==> src/rtl/program_loader.sv <==
// program_loader: boot-time loader that packs a byte stream into 15-bit
// instruction words, writes them sequentially into instruction SRAM over the
// core's WA/WD/WE port, then raises PC_en so the core starts executing.
// Optional build macro: LOADER_CHECKSUM_EN adds a trailing XOR checksum byte
// (LOAD_CK state) that must match before the core is released.
module program_loader #(
  parameter int DEPTH = 7,
  parameter int AW    = 3,
  parameter int DW    = 15
) (
  input  logic          clk,
  input  logic          rst,
  input  logic          start,
  input  logic [AW-1:0] word_count,
  input  logic          in_valid,
  input  logic [7:0]    in_byte,
  output logic          in_ready,
  output logic [AW-1:0] WA,
  output logic [DW-1:0] WD,
  output logic          WE,
  output logic          PC_en,
  output logic          busy,
  output logic          done,
  output logic          err
);

`ifdef LOADER_CHECKSUM_EN
  typedef enum logic [2:0] {
    IDLE    = 3'd0,
    LOAD_LO = 3'd1,
    LOAD_HI = 3'd2,
    WRITE   = 3'd3,
    RUN     = 3'd4,
    LOAD_CK = 3'd5
  } state_t;
`else
  typedef enum logic [2:0] {
    IDLE    = 3'd0,
    LOAD_LO = 3'd1,
    LOAD_HI = 3'd2,
    WRITE   = 3'd3,
    RUN     = 3'd4
  } state_t;
`endif

  state_t        state_q, state_d;
  logic [AW-1:0] count_q, count_d;
  logic [AW-1:0] addr_q, addr_d;
  logic [7:0]    lo_byte_q, lo_byte_d;
`ifdef LOADER_CHECKSUM_EN
  logic [7:0]    csum_q, csum_d;
`endif

  logic          in_ready_q, in_ready_d;
  logic [AW-1:0] WA_q, WA_d;
  logic [DW-1:0] WD_q, WD_d;
  logic          WE_q, WE_d;
  logic          PC_en_q, PC_en_d;
  logic          busy_q, busy_d;
  logic          done_q, done_d;
  logic          err_q, err_d;

  // Session events produced by the next-state logic, consumed by output logic
  logic          hs;
  logic          count_legal;
  logic          start_ok;
  logic          start_bad;
  logic          hi_bad;
  logic          ck_bad;
  logic [AW-1:0] last_addr;

  assign count_legal = (word_count != '0) && (int'(word_count) <= DEPTH);
  assign last_addr   = count_q - AW'(1);

  // State register and all registered outputs, synchronous active-high reset
  always_ff @(posedge clk) begin
    if (rst) begin
      state_q    <= IDLE;
      count_q    <= '0;
      addr_q     <= '0;
      lo_byte_q  <= '0;
`ifdef LOADER_CHECKSUM_EN
      csum_q     <= '0;
`endif
      in_ready_q <= 1'b0;
      WA_q       <= '0;
      WD_q       <= '0;
      WE_q       <= 1'b0;
      PC_en_q    <= 1'b0;
      busy_q     <= 1'b0;
      done_q     <= 1'b0;
      err_q      <= 1'b0;
    end else begin
      state_q    <= state_d;
      count_q    <= count_d;
      addr_q     <= addr_d;
      lo_byte_q  <= lo_byte_d;
`ifdef LOADER_CHECKSUM_EN
      csum_q     <= csum_d;
`endif
      in_ready_q <= in_ready_d;
      WA_q       <= WA_d;
      WD_q       <= WD_d;
      WE_q       <= WE_d;
      PC_en_q    <= PC_en_d;
      busy_q     <= busy_d;
      done_q     <= done_d;
      err_q      <= err_d;
    end
  end

  // Next-state logic: session sequencing, address/byte bookkeeping, events
  always_comb begin
    state_d   = state_q;
    count_d   = count_q;
    addr_d    = addr_q;
    lo_byte_d = lo_byte_q;
`ifdef LOADER_CHECKSUM_EN
    csum_d    = csum_q;
`endif
    start_ok  = 1'b0;
    start_bad = 1'b0;
    hi_bad    = 1'b0;
    ck_bad    = 1'b0;
    hs        = in_valid && in_ready_q;

    case (state_q)
      IDLE, RUN: begin
        if (start) begin
          if (count_legal) begin
            start_ok = 1'b1;
            count_d  = word_count;
            addr_d   = '0;
`ifdef LOADER_CHECKSUM_EN
            csum_d   = '0;
`endif
            state_d  = LOAD_LO;
          end else begin
            start_bad = 1'b1;
          end
        end
      end
      LOAD_LO: begin
        if (hs) begin
          lo_byte_d = in_byte;
`ifdef LOADER_CHECKSUM_EN
          csum_d    = csum_q ^ in_byte;
`endif
          state_d   = LOAD_HI;
        end
      end
      LOAD_HI: begin
        if (hs) begin
          if (in_byte[7]) begin
            hi_bad  = 1'b1;
            state_d = IDLE;
          end else begin
`ifdef LOADER_CHECKSUM_EN
            csum_d  = csum_q ^ in_byte;
`endif
            state_d = WRITE;
          end
        end
      end
      WRITE: begin
        if (addr_q == last_addr) begin
`ifdef LOADER_CHECKSUM_EN
          state_d = LOAD_CK;
`else
          state_d = RUN;
`endif
        end else begin
          addr_d  = addr_q + AW'(1);
          state_d = LOAD_LO;
        end
      end
`ifdef LOADER_CHECKSUM_EN
      LOAD_CK: begin
        if (hs) begin
          if (in_byte == csum_q) begin
            state_d = RUN;
          end else begin
            ck_bad  = 1'b1;
            state_d = IDLE;
          end
        end
      end
`endif
      default: state_d = IDLE;
    endcase
  end

  // Output logic: flop inputs are decoded from the next state so every
  // output is a register that already reflects the state it belongs to
  always_comb begin
    in_ready_d = 1'b0;
    busy_d     = 1'b0;
    WE_d       = 1'b0;
    PC_en_d    = 1'b0;
    WA_d       = WA_q;
    WD_d       = WD_q;
    err_d      = err_q;
    done_d     = done_q;

    case (state_d)
      LOAD_LO, LOAD_HI: begin
        in_ready_d = 1'b1;
        busy_d     = 1'b1;
      end
      WRITE: begin
        WE_d   = 1'b1;
        busy_d = 1'b1;
      end
      RUN: begin
        PC_en_d = 1'b1;
      end
`ifdef LOADER_CHECKSUM_EN
      LOAD_CK: begin
        in_ready_d = 1'b1;
        busy_d     = 1'b1;
      end
`endif
      default: ;
    endcase

    if (state_q == LOAD_HI && state_d == WRITE) begin
      WA_d = addr_q;
      WD_d = DW'({in_byte[6:0], lo_byte_q});
    end

    if (start_ok) begin
      err_d  = 1'b0;
      done_d = 1'b0;
    end
    if (start_bad || hi_bad || ck_bad) begin
      err_d = 1'b1;
    end
    if (ck_bad) begin
      done_d = 1'b0;
    end
    if (state_d == RUN) begin
      done_d = 1'b1;
    end
  end

  assign in_ready = in_ready_q;
  assign WA       = WA_q;
  assign WD       = WD_q;
  assign WE       = WE_q;
  assign PC_en    = PC_en_q;
  assign busy     = busy_q;
  assign done     = done_q;
  assign err      = err_q;

endmodule
==> config.mk <==
export PLATFORM = asap7
export DESIGN_NAME = program_loader
export DESIGN_NICKNAME = d
export VERILOG_FILES = /design/src/rtl/program_loader.sv
export SDC_FILE = /design/constraint.sdc
export NUM_CORES = 1
export LEC_CHECK = 0
export BUFFER_PORTS_ARGS = -buffer_cell BUFx2_ASAP7_75t_R
export CAP_MARGIN = 0
export CORE_UTILIZATION = 33
export CORNER = BC
export CTS_BUF_LIST = BUFx4_ASAP7_75t_R BUFx8_ASAP7_75t_R BUFx16f_ASAP7_75t_R
export CTS_CLUSTER_DIAMETER = 25
export CTS_CLUSTER_SIZE = 14
export DETAILED_ROUTE_END_ITERATION = 10
export HOLD_SLACK_MARGIN = 8.0
export SLEW_MARGIN = 20
export SYNTH_ARGS = -nofsm -noshare
export SYNTH_HDL_FRONTEND = slang
export SYNTH_SLANG_ARGS = --single-unit
==> constraint.sdc <==
# times in ps, capacitances in fF
create_clock -name clk -period 320 [get_ports clk]
set_input_delay 16 -clock clk [delete_from_list [all_inputs] [get_ports clk]]
set_output_delay 16 -clock clk [all_outputs]
set_load 5 [all_outputs]
* Word level (Yosys, flattened, before mapping)
Index checks and enable logic that the tools add are counted.
Cells by class: add/subtract/negate cells 2, multiply operators 0, div/mod/pow operators 0, $lt $le $gt $ge 0, eq/ne operators 12, shifts and indexed selects 0, mux-type cells 27, bitwise gates (word level) 0, reduce and logical (&&, ||, !) cells 14
Operators with widths (count):
- 2-to-1 mux 3 bit | 8
- 2-to-1 mux 1 bit | 16
- equality test 3 x 2 -> 1 bit, second input constant | 4
- one-hot mux 3 bit (4 select lines) | 1
- equality test 3 x 1 -> 1 bit, second input constant | 2
- equality test 3 bit, second input constant | 2
- != test 2 bit, second input constant | 3
- one-hot mux 3 bit (2 select lines) | 1
- nonzero test 2 bit | 3
- AND reduction 4 bit | 1
- OR reduction 2 bit | 2
- adder 3 x 1 -> 3 bit, second input constant | 1
- equality test 3 bit | 1
- logical NOT 3 bit | 1
- AND reduction 3 bit | 1
- nonzero test 3 bit | 1
- OR reduction 3 bit | 1
- subtractor 3 x 1 -> 3 bit, second input constant | 1
- logical AND 1 bit | 2
- 2-to-1 mux 2 bit | 1
- AND reduction 2 bit | 1
- logical OR 1 bit | 1
Word-level totals: register bits after elaboration 41, latch bits 0, RAM bits 0, memory bits (read-only) 0, input port bits 15, word-level logic and storage cells 67, memories 0

* Longest topological paths before layout
Gate-level depths: netlist of the first run.
depth in word-level cells 7, gate-level depth with buffers 6, mapped depth without buffers 5

* Worst setup path before layout of the first run
OpenSTA, ideal clock, no wires.
path type register -> register, start register addr_q[2], end register addr_q[1], arrival 168.7 ps, slack 136.9 ps, cell stages (with the launch flop) 6, buffers on the path 0, period minus slack after synthesis 183.1 ps, path through DFFHQNx1 > XOR2x2 > AND5x2 > OR3x1 > OR5x1 > NAND3x1
On the way: longest elaborated chain between the ends 3
Ends and longest elaborated chain:
- from (decl) | RTL line 48 | logic [AW-1:0] addr_q, addr_d;
- from (signal assigned) | RTL line 96 | addr_q <= addr_d;
- equality test 3 bit | RTL line 166 | if (addr_q == last_addr) begin
- != test 2 bit (no source line)
- AND reduction 4 bit (no source line)
Every way passes these cells. A chain may end at the register's enable or synchronous reset.

* Final worst setup path of the first run
start register state_q[1], end register in_ready_q (netlist: in_ready)
On the way: longest elaborated chain between the ends 6, elaborated cells between the ends (all ways) 15, classes of those cells 6 x eq/ne; 6 x mux; 3 x reduce/logical
Ends and longest elaborated chain:
- from (decl) | RTL line 46 | state_t state_q, state_d;
- from (signal assigned) | RTL line 94 | state_q <= state_d;
- equality test 3 bit, or another cell as far along | RTL line 127 | case (state_q)
- OR reduction 2 bit / 2-to-1 mux 3 bit (equally long branches) | RTL line 127, 129
- one-hot mux 3 bit (4 select lines) * | RTL line 127
- equality test 3 x 1 -> 1 bit / equality test 3 x 2 -> 1 bit (equally long branches) | RTL line 205 | case (state_d)
- OR reduction 2 bit * | RTL line 205
- 2-to-1 mux 1 bit * | RTL line 205
- to (signal assigned) | RTL line 101 | in_ready_q <= in_ready_d;
- to (decl) | RTL line 54 | logic in_ready_q, in_ready_d;
Mark *: on every way between the ends. The rest lies on a longest branch, timed or not.

==> results of run 1 <==
==> synthesized netlist by cell type (all sizes together) <==
cell / n
AO21: 13
DFFHQN: 40
BUF: 10
OR3: 7
AND3: 8
AND5: 4
NOR3: 2
AND2: 5
OA31: 1
AND4: 1
INV: 33
AOI21: 2
OR5: 2
XNOR2: 2
OA211: 27
NAND3: 1
XOR2: 1
AOI221: 1
OR4: 4
NAND2: 24
OA21: 2
NOR2: 5
AO32: 2
==> routing by layer <==
layer  vias to the layer above  GRT usage (%)  part of all wire (%)
M1                         801              -                     -
M2                        1002           11.3                    42
M3                          90           10.3                    47
M4                          27           1.99                   6.7
M5                           0           1.93                   3.8
M6                           0              0                     0
M7                           -              0                     0
==> cell families (layout without fill, tap and decap cells) <==
| family | Yosys count | after routing | share of synthesized area, % |
|---|---|---|---|
| and+or+nand+nor | 63 | 63 | 24.2 |
| buffers and inverters | 43 | 108 | 9.09 |
| DFF | 40 | 40 | 44.3 |
| xor gates and xnor gates | 3 | 3 | 1.88 |
| AOI/OAI and AO/OA | 48 | 48 | 20.5 |
==> registers in the layout (all words and copies together) (netlist names) <==
| signal | flops |
|---|---|
| WA | 3 |
| state_q | 3 |
| WE | 1 |
| err | 1 |
| done | 1 |
| WD | 15 |
| in_ready | 1 |
| addr_q | 3 |
| busy | 1 |
| count_q | 3 |
| lo_byte_q | 8 |
==> power breakdown <==
group	leakage, nW	internal (mW)	switching (mW)
registers	6.57	0.195	0.00477
clock network	0.593	0.0445	0.0724
logic	13.7	0.0228	0.0241
==> worst max path at each step <==
stage                    start        end  slack [ps]  depth (start not counted)
floorplan            addr_q[2]  addr_q[1]         137                          5
global placement    state_q[1]   in_ready         105                          5
detailed placement  state_q[1]   in_ready         104                          5
CTS                 state_q[1]   in_ready         102                          5
global route        state_q[1]   in_ready          97                          5
finish              state_q[1]   in_ready         103                          5
==> layout make-up <==
type	count	share of cell area (%)
Multi-Input combinational cell	114	37.2
Inverter	33	4.56
Clock inverter	3	0.841
Timing Repair Buffer	67	14.8
Sequential cell	40	35.4
Clock buffer	5	1.55
Tap cell	64	5.66
==> worst max-delay path, cell delays in order, from the launching register on <==
cell and delay, ps:
DFFHQNx1 51, INVx2 13, OR5x1 72, OA31x2 42, AND3x1 17, NOR3x1 11
==> per-stage QoR <==
step | hold WS, ps | worst slack (ps) | area [µm²]
after floorplan | 18.6 | 137 | 26.3
after detailed placement | 32.2 | 104 | 30.0
final | 9.63 | 103 | 33.0
after global routing | 8.67 | 96.7 | 33.0
after global placement | 31.9 | 105 | 30.0
after CTS | 8.20 | 102 | 32.8
==> what timing repair did <==
item	in CTS	in global routing
endpoints found under the hold margin	27	2
setup endpoints to repair	0	0
hold buffers	27	2
==> flow_summary_export.csv, run 1 <==
group,metric,value,unit
route,drt_pre_antenna_iters,4,
route,route.detailed.wl_per_inst,1.55,µm
final_layout,design.final.nets,276,
route,final_antenna_net_count,0,
route,residual_drc_count,0,
cts,worst_skew_pair.late_latency,42,ps
critical_path,critPathCaptureType,"register",
final_layout,layout-drive-gt1-share,45.8,%
route,wl_m2,214,µm
critical_path,worstReg2RegStart,"state_q[1]",
timing,drv_slew,0,
final_layout,multi_input_comb_area,12.2,µm²
cts,clk_root_buffer_cell,"BUFx4",
cts,cts_made_buffers,5,
synth,synthTopCellsByArea,"DFFHQNx1, OA211x2, NAND2x1, INVx1, AO21x1",
global_route,groute.usage.overall,5.22,%
route,vias,1920,
synth,post-synth-top-area-cell,"DFFHQNx1",
critical_path,worst_r2r_path_depth,5,
critical_path,setup.reg_to_reg.worst_slack,103,ps
synth,synth.cell_area,26.3,µm²
timing,grt_setup_unrepaired,"no",
timing,final_setup_violation_count,0,
critical_path,worst_setup_path_start_kind,"register",
final_layout,final-seq-area,11.7,µm²
route,m3_wirelength,237,µm
timing,final-hold-violation-count,0,
timing,slew-limit-headroom,56.2,%
cts,clock_tree.buffer_depth,2,
hold_path,class_of_the_worst_hold_path,"input pin to register",
final_layout,area_growth,25.3,%
final_layout,antenna_cells_inserted,0,
synth,ys.warnings.count,1,
power,p_per_area,11000,nW/µm²
synth,synth.top_cell.area_share,44.3,%
timing,final.min_clock_period,217,ps
route,routed_wire_length_on_m4,34,µm
critical_path,crit_path_max_fanout,17,
placement,place.detailed.hpwl,352,µm
placement,place.port_buffers,38,
synth,yosys_register_bits,40,
floorplan,floorplan.die_area,119,µm²
timing,final.period_utilization,67.8,%
critical_path,critical_path_arrival,249,ps
global_route,grt_pass1_wl,813,µm
timing,clock.fmax,4610,MHz
final_layout,instances_no_fill,326,
route,detailedRoute.firstIterationViolations,36,
synth,post_synth_num_cell_types,32,
timing,tightestPinTransition,140,ps
synth,synthesis.instances,197,
floorplan,coreArea,76.5,µm²
global_route,first_global_vias,1832,
cts,path_clk_slew,19,ps
cts,post_cts_resized,0,
timing,finalClockSkew,2.52,ps
synth,mappedNetlistNets,212,
power,static-leakage-power,20.9,nW
synth,ys_seq_area_share,44.3,%
power,power.ir.vdd_worst,0.00240,V
final_layout,n_fill_cell,401,
power,post-layout-total-power,363,µW
cts,cts_tree,"done",
hold_path,min_delay_path_depth,4,
critical_path,required,352,ps
timing,fin_setup_tns,0,ps
cts,cts_sinks,40,
floorplan,boundaryPins,39,
route,detail_route.vias_per_cell,5.89,
floorplan,rows,32,
critical_path,reg2reg_to,"in_ready",
placement,place_inst,289,
global_route,grt.overflow.total,0,
global_route,grt_max_degree,34,
final_layout,mostFrequentLayoutCell,"BUFx2",
run,max-cap-violations,0,
cts,cts_max_level,2,
route,drt_wl_total,505,µm
floorplan,fp.dieH,10.9,µm
placement,global_placer_s_final_weighted_congestion,0.513,
critical_path,timing_worst_setup_path_type,"register to register",
floorplan,die_width,10.9,µm
final_layout,final_cell_mix,"BUFx2, DFFHQNx1, INVx1",
floorplan,starting_utilization_of_the_core_area,34.4,%
hold_path,min_from,"word_count[1]",
hold_path,endpoint_of_the_worst_hold_path,"count_q[1]",
cts,post_cts.repair.setup_buffers,0,
synth,syn_area_per_cell,0.134,µm²
status,outcome,"finished clean",
final_layout,finalCoreUtilization,43.1,%
Note: power is estimated with default switching activity, not from simulation.
==> run 2: changes to the inputs <==
Settings changed: ABC_AREA from default to 1.
Clock period 320 ps to 200 ps, I/O delays scaled along.
==> flow_summary_export.csv, run 2 <==
group,metric,value,unit
power,part_of_the_total_power_dissipated_in_the_clock_network,35.4,%
cts,cts_max_level,2,
floorplan,rows,33,
route,drt_pre_antenna_iters,3,
power,p_sw,178,µW
critical_path,worst_setup_path_start_kind,"register",
timing,grt_setup_unrepaired,"no",
global_route,grt.overflow.total,0,
critical_path,required,242,ps
cts,cts_sinks,40,
synth,synthTopCellsByArea,"DFFHQNx1, OA21x2, AOI21x1, INVx1, NAND2x1",
timing,final.min_clock_period,179,ps
floorplan,boundaryPins,39,
power,static-leakage-power,21.5,nW
critical_path,timing.critical_path.max_delay_family,"flip-flops",
placement,place.port_buffers,38,
timing,final.period_utilization,89.4,%
timing,tightestPinTransition,119,ps
synth,syn_area_per_cell,0.131,µm²
power,switching_share,27.3,%
synth,yosys_register_bits,40,
route,final_antenna_net_count,0,
timing,fin_setup_tns,0,ps
status,outcome,"finished clean",
cts,clk_root_buffer_cell,"BUFx4",
global_route,groute.usage.overall,5.13,%
power,p_int,472,µW
synth,most_common_cell_in_the_netlist,"DFFHQNx1",
placement,preCtsSetupSlack,20.6,ps
final_layout,area_growth,24.3,%
power,post-layout-total-power,650,µW
synth,synthesis.instances,212,
final_layout,design.final.nets,291,
global_route,grt_pass1_wl,819,µm
final_layout,final-seq-area,11.7,µm²
route,detail_route.vias_per_cell,5.41,
synth,synth.top_cell.area_share,42.0,%
critical_path,critical_path_buf_inv_count,2,
final_layout,mostFrequentLayoutCell,"BUFx2",
synth,netlist_top_cells_count,"DFFHQNx1, INVx1, OA21x2",
route,residual_drc_count,0,
route,drt_wl_total,494,µm
cts,cts_tree,"done",
final_layout,final_cell_mix,"BUFx2, DFFHQNx1, INVx1",
route,route.detailed.wl_per_inst,1.44,µm
critical_path,critPathCaptureType,"register",
synth,async_reset_ff_share,0,%
timing,hold-worst-slack,8.58,ps
timing,final-hold-violation-count,0,
critical_path,crit_path_frequent_cell,"INVx2",
power,power.ir.vdd_worst,0.00528,V
run,max-cap-violations,0,
critical_path,timing_worst_setup_path_type,"register to register",
route,vias,1857,
synth,mappedNetlistNets,227,
critical_path,critical_path_arrival,221,ps
synth,synth.cell_area,27.8,µm²
timing,slew-limit-headroom,62.7,%
timing,drv_slew,0,
synth,post-synth-top-area-cell,"DFFHQNx1",
cts,worst_skew_pair.late_latency,43,ps
cts,post_cts.repair.setup_buffers,0,
timing,timing.final.ws_setup,21.2,ps
final_layout,layout-drive-gt1-share,46.2,%
timing,final_setup_violation_count,0,
critical_path,critical_path.slowest_cell,"DFFHQNx1",
synth,post_synth_num_cell_types,28,
hold_path,class_of_the_worst_hold_path,"input pin to register",
critical_path,cp_cell_sequence,"INVx2, AND3x4, NAND3x1, INVx2, OA21x2",
critical_path,crit_path_max_fanout,19,
floorplan,floorplan.die_area,125,µm²
floorplan,starting_utilization_of_the_core_area,34.2,%
global_route,first_global_vias,1869,
critical_path,cp_peak_stage_delay,50,ps
global_route,grt_max_degree,24,
cts,cts_made_buffers,5,
power,share_of_power_burned_in_registers,49.3,%
timing,finalClockSkew,2.40,ps
final_layout,antenna_cells_inserted,0,
placement,place.detailed.hpwl,351,µm
floorplan,fp.dieH,11.2,µm
placement,global_placer_s_final_weighted_congestion,0.524,
synth,ys_seq_area_share,42.0,%
power,p_per_area,18800,nW/µm²
final_layout,max_ffs_per_register,15,
synth,ys.warnings.count,1,
cts,path_clk_slew,20,ps
floorplan,die_width,11.2,µm
final_layout,multi_input_comb_area,12.9,µm²
timing,clock.fmax,5590,MHz
final_layout,n_fill_cell,430,
synth,ys_dominant_reg_cell,"DFFHQNx1",
power,combinationalPowerShare,15.3,%
floorplan,coreArea,81.3,µm²
route,detailedRoute.firstIterationViolations,15,
cts,clock_tree.buffer_depth,2,
critical_path,setup.reg_to_reg.worst_slack,21,ps
## run 2: cell count changes in the layout (fill, tap and decap cells not counted), sizes merged, moves of 5 or more
cell and delta:
OA21 +21, OA211 -18, AOI21 +14, NOR2 +12, INV +10, OR3 -7
NAND2 -6, OAI21 +6, AND3 -5
## run 2: worst register-to-register path: stages, from the launching register on
cell	delay, ps
DFFHQNx1	50
INVx2	10
AND3x4	20
NAND3x1	25
INVx2	38
OA21x2	35
## run 2: cell families (layout without fill, tap and decap cells)
group,after synthesis,after routing,share of synthesized area [%]
DFF,40,40,42.0
and+or+nand+nor,45,45,16.9
AOI/OAI and AO/OA,67,67,25.9
xor gates and xnor gates,6,6,3.52
buffers and inverters,54,119,11.8
## run 2: per-layer routing
metal,routed length [µm],share of wire [%],vias to the layer above,GRT usage [%]
M6,0,0,0,0
M1,-,-,797,-
M2,214,43,977,11.4
M7,0,0,-,0
M3,232,47,61,9.82
M4,32,6.5,22,2.47
M5,15,3.0,0,1.42
## run 2: metrics by stage
| stage | utilization, % | cells | cell area (µm²) |
|---|---|---|---|
| floorplan | - | 212 | 27.8 |
| detailed placement | 38.8 | 308 | 31.6 |
| finish | 42.5 | 343 | 34.5 |
| global placement | 38.8 | 308 | 31.6 |
| global route | 42.5 | 343 | 34.5 |
| CTS | 42.5 | 343 | 34.5 |
## run 2: power groups by stage
stage,logic [mW],registers (mW),clock network [mW]
3_3_place_gp,0.0876,0.333,0
2_1_floorplan,0.0730,0.332,0
6_report,0.0994,0.320,0.230
4_1_cts,0.100,0.320,0.233
3_5_place_dp,0.0877,0.333,0
5_1_grt,0.104,0.321,0.242
## run 2: repair_timing
action / CTS / global route
endpoints found under the hold margin: 26 / 0
gates resized for setup: 0 / 0
hold buffers: 27 / 0
## run 2: path summary, 6_finish.rpt
check,from,endpoint,cells past startpoint
max,state_q[1],WA[1],5
min,rst,addr_q[2],4
max reg2reg,state_q[1],WA[1],5
min reg2reg,lo_byte_q[0],WD[0],1
## run 2: final cells by class
class	count	area share, %
Clock buffer	6	2.41
Clock inverter	2	0.549
Inverter	44	6.08
Multi-Input combinational cell	118	37.2
Sequential cell	40	33.8
Tap cell	66	5.57
Timing Repair Buffer	67	14.4
==> run 3: changes to the inputs <==
Clock period 200 ps to 170 ps, I/O delays scaled along.
==> flow_summary_export.csv, run 3 (same netlist as run 2, synthesis figures left out) <==
group,metric,value,unit
cts,worst_skew_pair.late_latency,42,ps
timing,tightestPinTransition,67.0,ps
global_route,grt_max_degree,20,
critical_path,worstReg2RegStart,"state_q[1]",
critical_path,reg2reg_to,"in_ready",
critical_path,critical_path_buf_inv_count,1,
critical_path,critPathCaptureType,"register",
floorplan,floorplan.die_area,125,µm²
route,final_antenna_net_count,0,
power,static-leakage-power,22.9,nW
power,p_int,631,µW
power,part_of_the_total_power_dissipated_in_the_clock_network,39.6,%
final_layout,design.final.nets,301,
hold_path,endpoint_of_the_worst_hold_path,"addr_q[1]",
timing,final.period_utilization,96.0,%
hold_path,min_delay_path_depth,4,
run,max-cap-violations,0,
status,outcome,"finished clean",
route,drt_pre_antenna_iters,2,
final_layout,max_ffs_per_register,15,
placement,placed_area,32.1,µm²
route,route.detailed.wl_per_inst,1.37,µm
critical_path,cp_cell_sequence,"BUFx3, AND2x2, NAND2x2, NOR2x2, NOR2x1, NAND2x1, OAI21x1, AOI21x1",
route,detailedRoute.firstIterationViolations,12,
power,power.ir.vdd_worst,0.00587,V
timing,finalClockSkew,2.34,ps
timing,drv_slew,0,
floorplan,coreArea,81.3,µm²
critical_path,cp_peak_stage_delay,43,ps
final_layout,final_cell_mix,"BUFx2, DFFHQNx1, INVx1",
placement,place.port_buffers,38,
cts,clock_tree.buffer_depth,2,
cts,path_clk_slew,18,ps
critical_path,worst_r2r_path_depth,8,
route,vias,1899,
power,share_of_power_burned_in_registers,45.4,%
route,drt_wl_total,485,µm
power,p_sw,198,µW
cts,cts_tree,"done",
final_layout,area_growth,28.7,%
critical_path,critical_path_arrival,194,ps
final_layout,mostFrequentLayoutCell,"BUFx2",
critical_path,worst_setup_path_start_kind,"register",
timing,final-hold-violation-count,0,
cts,clk_root_buffer_cell,"BUFx4",
critical_path,crit_path_max_fanout,5,
final_layout,layout-drive-gt1-share,48.4,%
cts,cts_sinks,40,
critical_path,critical_path.slowest_cell,"DFFHQNx1",
critical_path,setup.reg_to_reg.worst_slack,7,ps
timing,final.min_clock_period,163,ps
global_route,first_global_vias,1893,
timing,clock.fmax,6130,MHz
floorplan,starting_utilization_of_the_core_area,34.2,%
timing,final_setup_violation_count,0,
timing,slew-limit-headroom,79.0,%
hold_path,min_from,"rst",
floorplan,boundaryPins,39,
timing,grt_setup_unrepaired,"no",
cts,cts_made_buffers,5,
global_route,grt_pass1_wl,815,µm
placement,global_placer_s_final_weighted_congestion,0.518,
route,detail_route.vias_per_cell,5.38,
floorplan,fp.dieH,11.2,µm
final_layout,layout.cell_area.non_filler,35.8,µm²
final_layout,antenna_cells_inserted,0,
floorplan,rows,33,
floorplan,die_width,11.2,µm
critical_path,timing_worst_setup_path_type,"register to register",
global_route,groute.usage.overall,5.06,%
placement,place.detailed.hpwl,354,µm
critical_path,timing.critical_path.max_delay_family,"simple AND/OR/NAND/NOR gates",
hold_path,class_of_the_worst_hold_path,"input pin to register",
timing,fin_setup_tns,0,ps
cts,cts_max_level,2,
power,p_per_area,23200,nW/µm²
power,switching_share,23.9,%
global_route,grt.overflow.total,0,
critical_path,required,201,ps
power,combinationalPowerShare,14.9,%
route,residual_drc_count,0,
## run 3: tightest hold or removal path: stages
cell     delay, ps
BUFx2           10
BUFx2           13
BUFx3           22
AOI21x1          8
## run 3: area by class of cell
class                           instances  area [µm²]
Timing Repair Buffer                   77        5.88
Sequential cell                        40        11.7
Tap cell                               66        1.92
Fill cell                             435        45.5
Clock buffer                            8        1.33
Multi-Input combinational cell        118        12.9
Inverter                               44        2.10
## run 3: worst max path at each step
stage,start,endpoint,depth (start not counted)
2_1_floorplan,state_q[2],lo_byte_q[5],8
3_3_place_gp,count_q[1],addr_q[0],5
3_5_place_dp,count_q[1],addr_q[0],5
4_1_cts,state_q[1],in_ready,8
5_1_grt,state_q[1],in_ready,8
6_report,state_q[1],in_ready,8
## run 3: timing repair
item | in CTS | in global routing
hold buffers | 28 | 1
gates resized for setup | 0 | 1
setup buffers | 0 | 2
endpoints found under the hold margin | 34 | 1
setup endpoints to repair | 0 | 2
## run 3: metrics by stage
step	worst slack (ps)	hold WS [ps]	cells	power, mW	utilization, %
2_1_floorplan	7.87	13.7	212	0.476	-
3_3_place_gp	4.95	27.8	314	0.497	39.5
3_5_place_dp	3.97	28.1	314	0.497	39.5
4_1_cts	2.24	8.04	350	0.830	43.7
5_1_grt	0.0623	8.42	353	0.848	44.0
6_report	6.74	8.72	353	0.829	44.0
## run 3: metal layers
metal | up-vias | routed length [µm] | global-route usage [%]
M7 | - | 0 | 0
M2 | 987 | 206 | 11.2
M3 | 71 | 224 | 9.52
M5 | 0 | 17 | 1.72
M6 | 0 | 0 | 0
M4 | 24 | 38 | 2.40
M1 | 817 | - | -
## run 3: power groups by stage
stage / clock network (mW) / registers (mW) / logic [mW]
after floorplan: 0 / 0.390 / 0.0859
after global placement: 0 / 0.390 / 0.107
after detailed placement: 0 / 0.390 / 0.107
after CTS: 0.332 / 0.377 / 0.122
after global routing: 0.341 / 0.377 / 0.130
final: 0.329 / 0.377 / 0.124
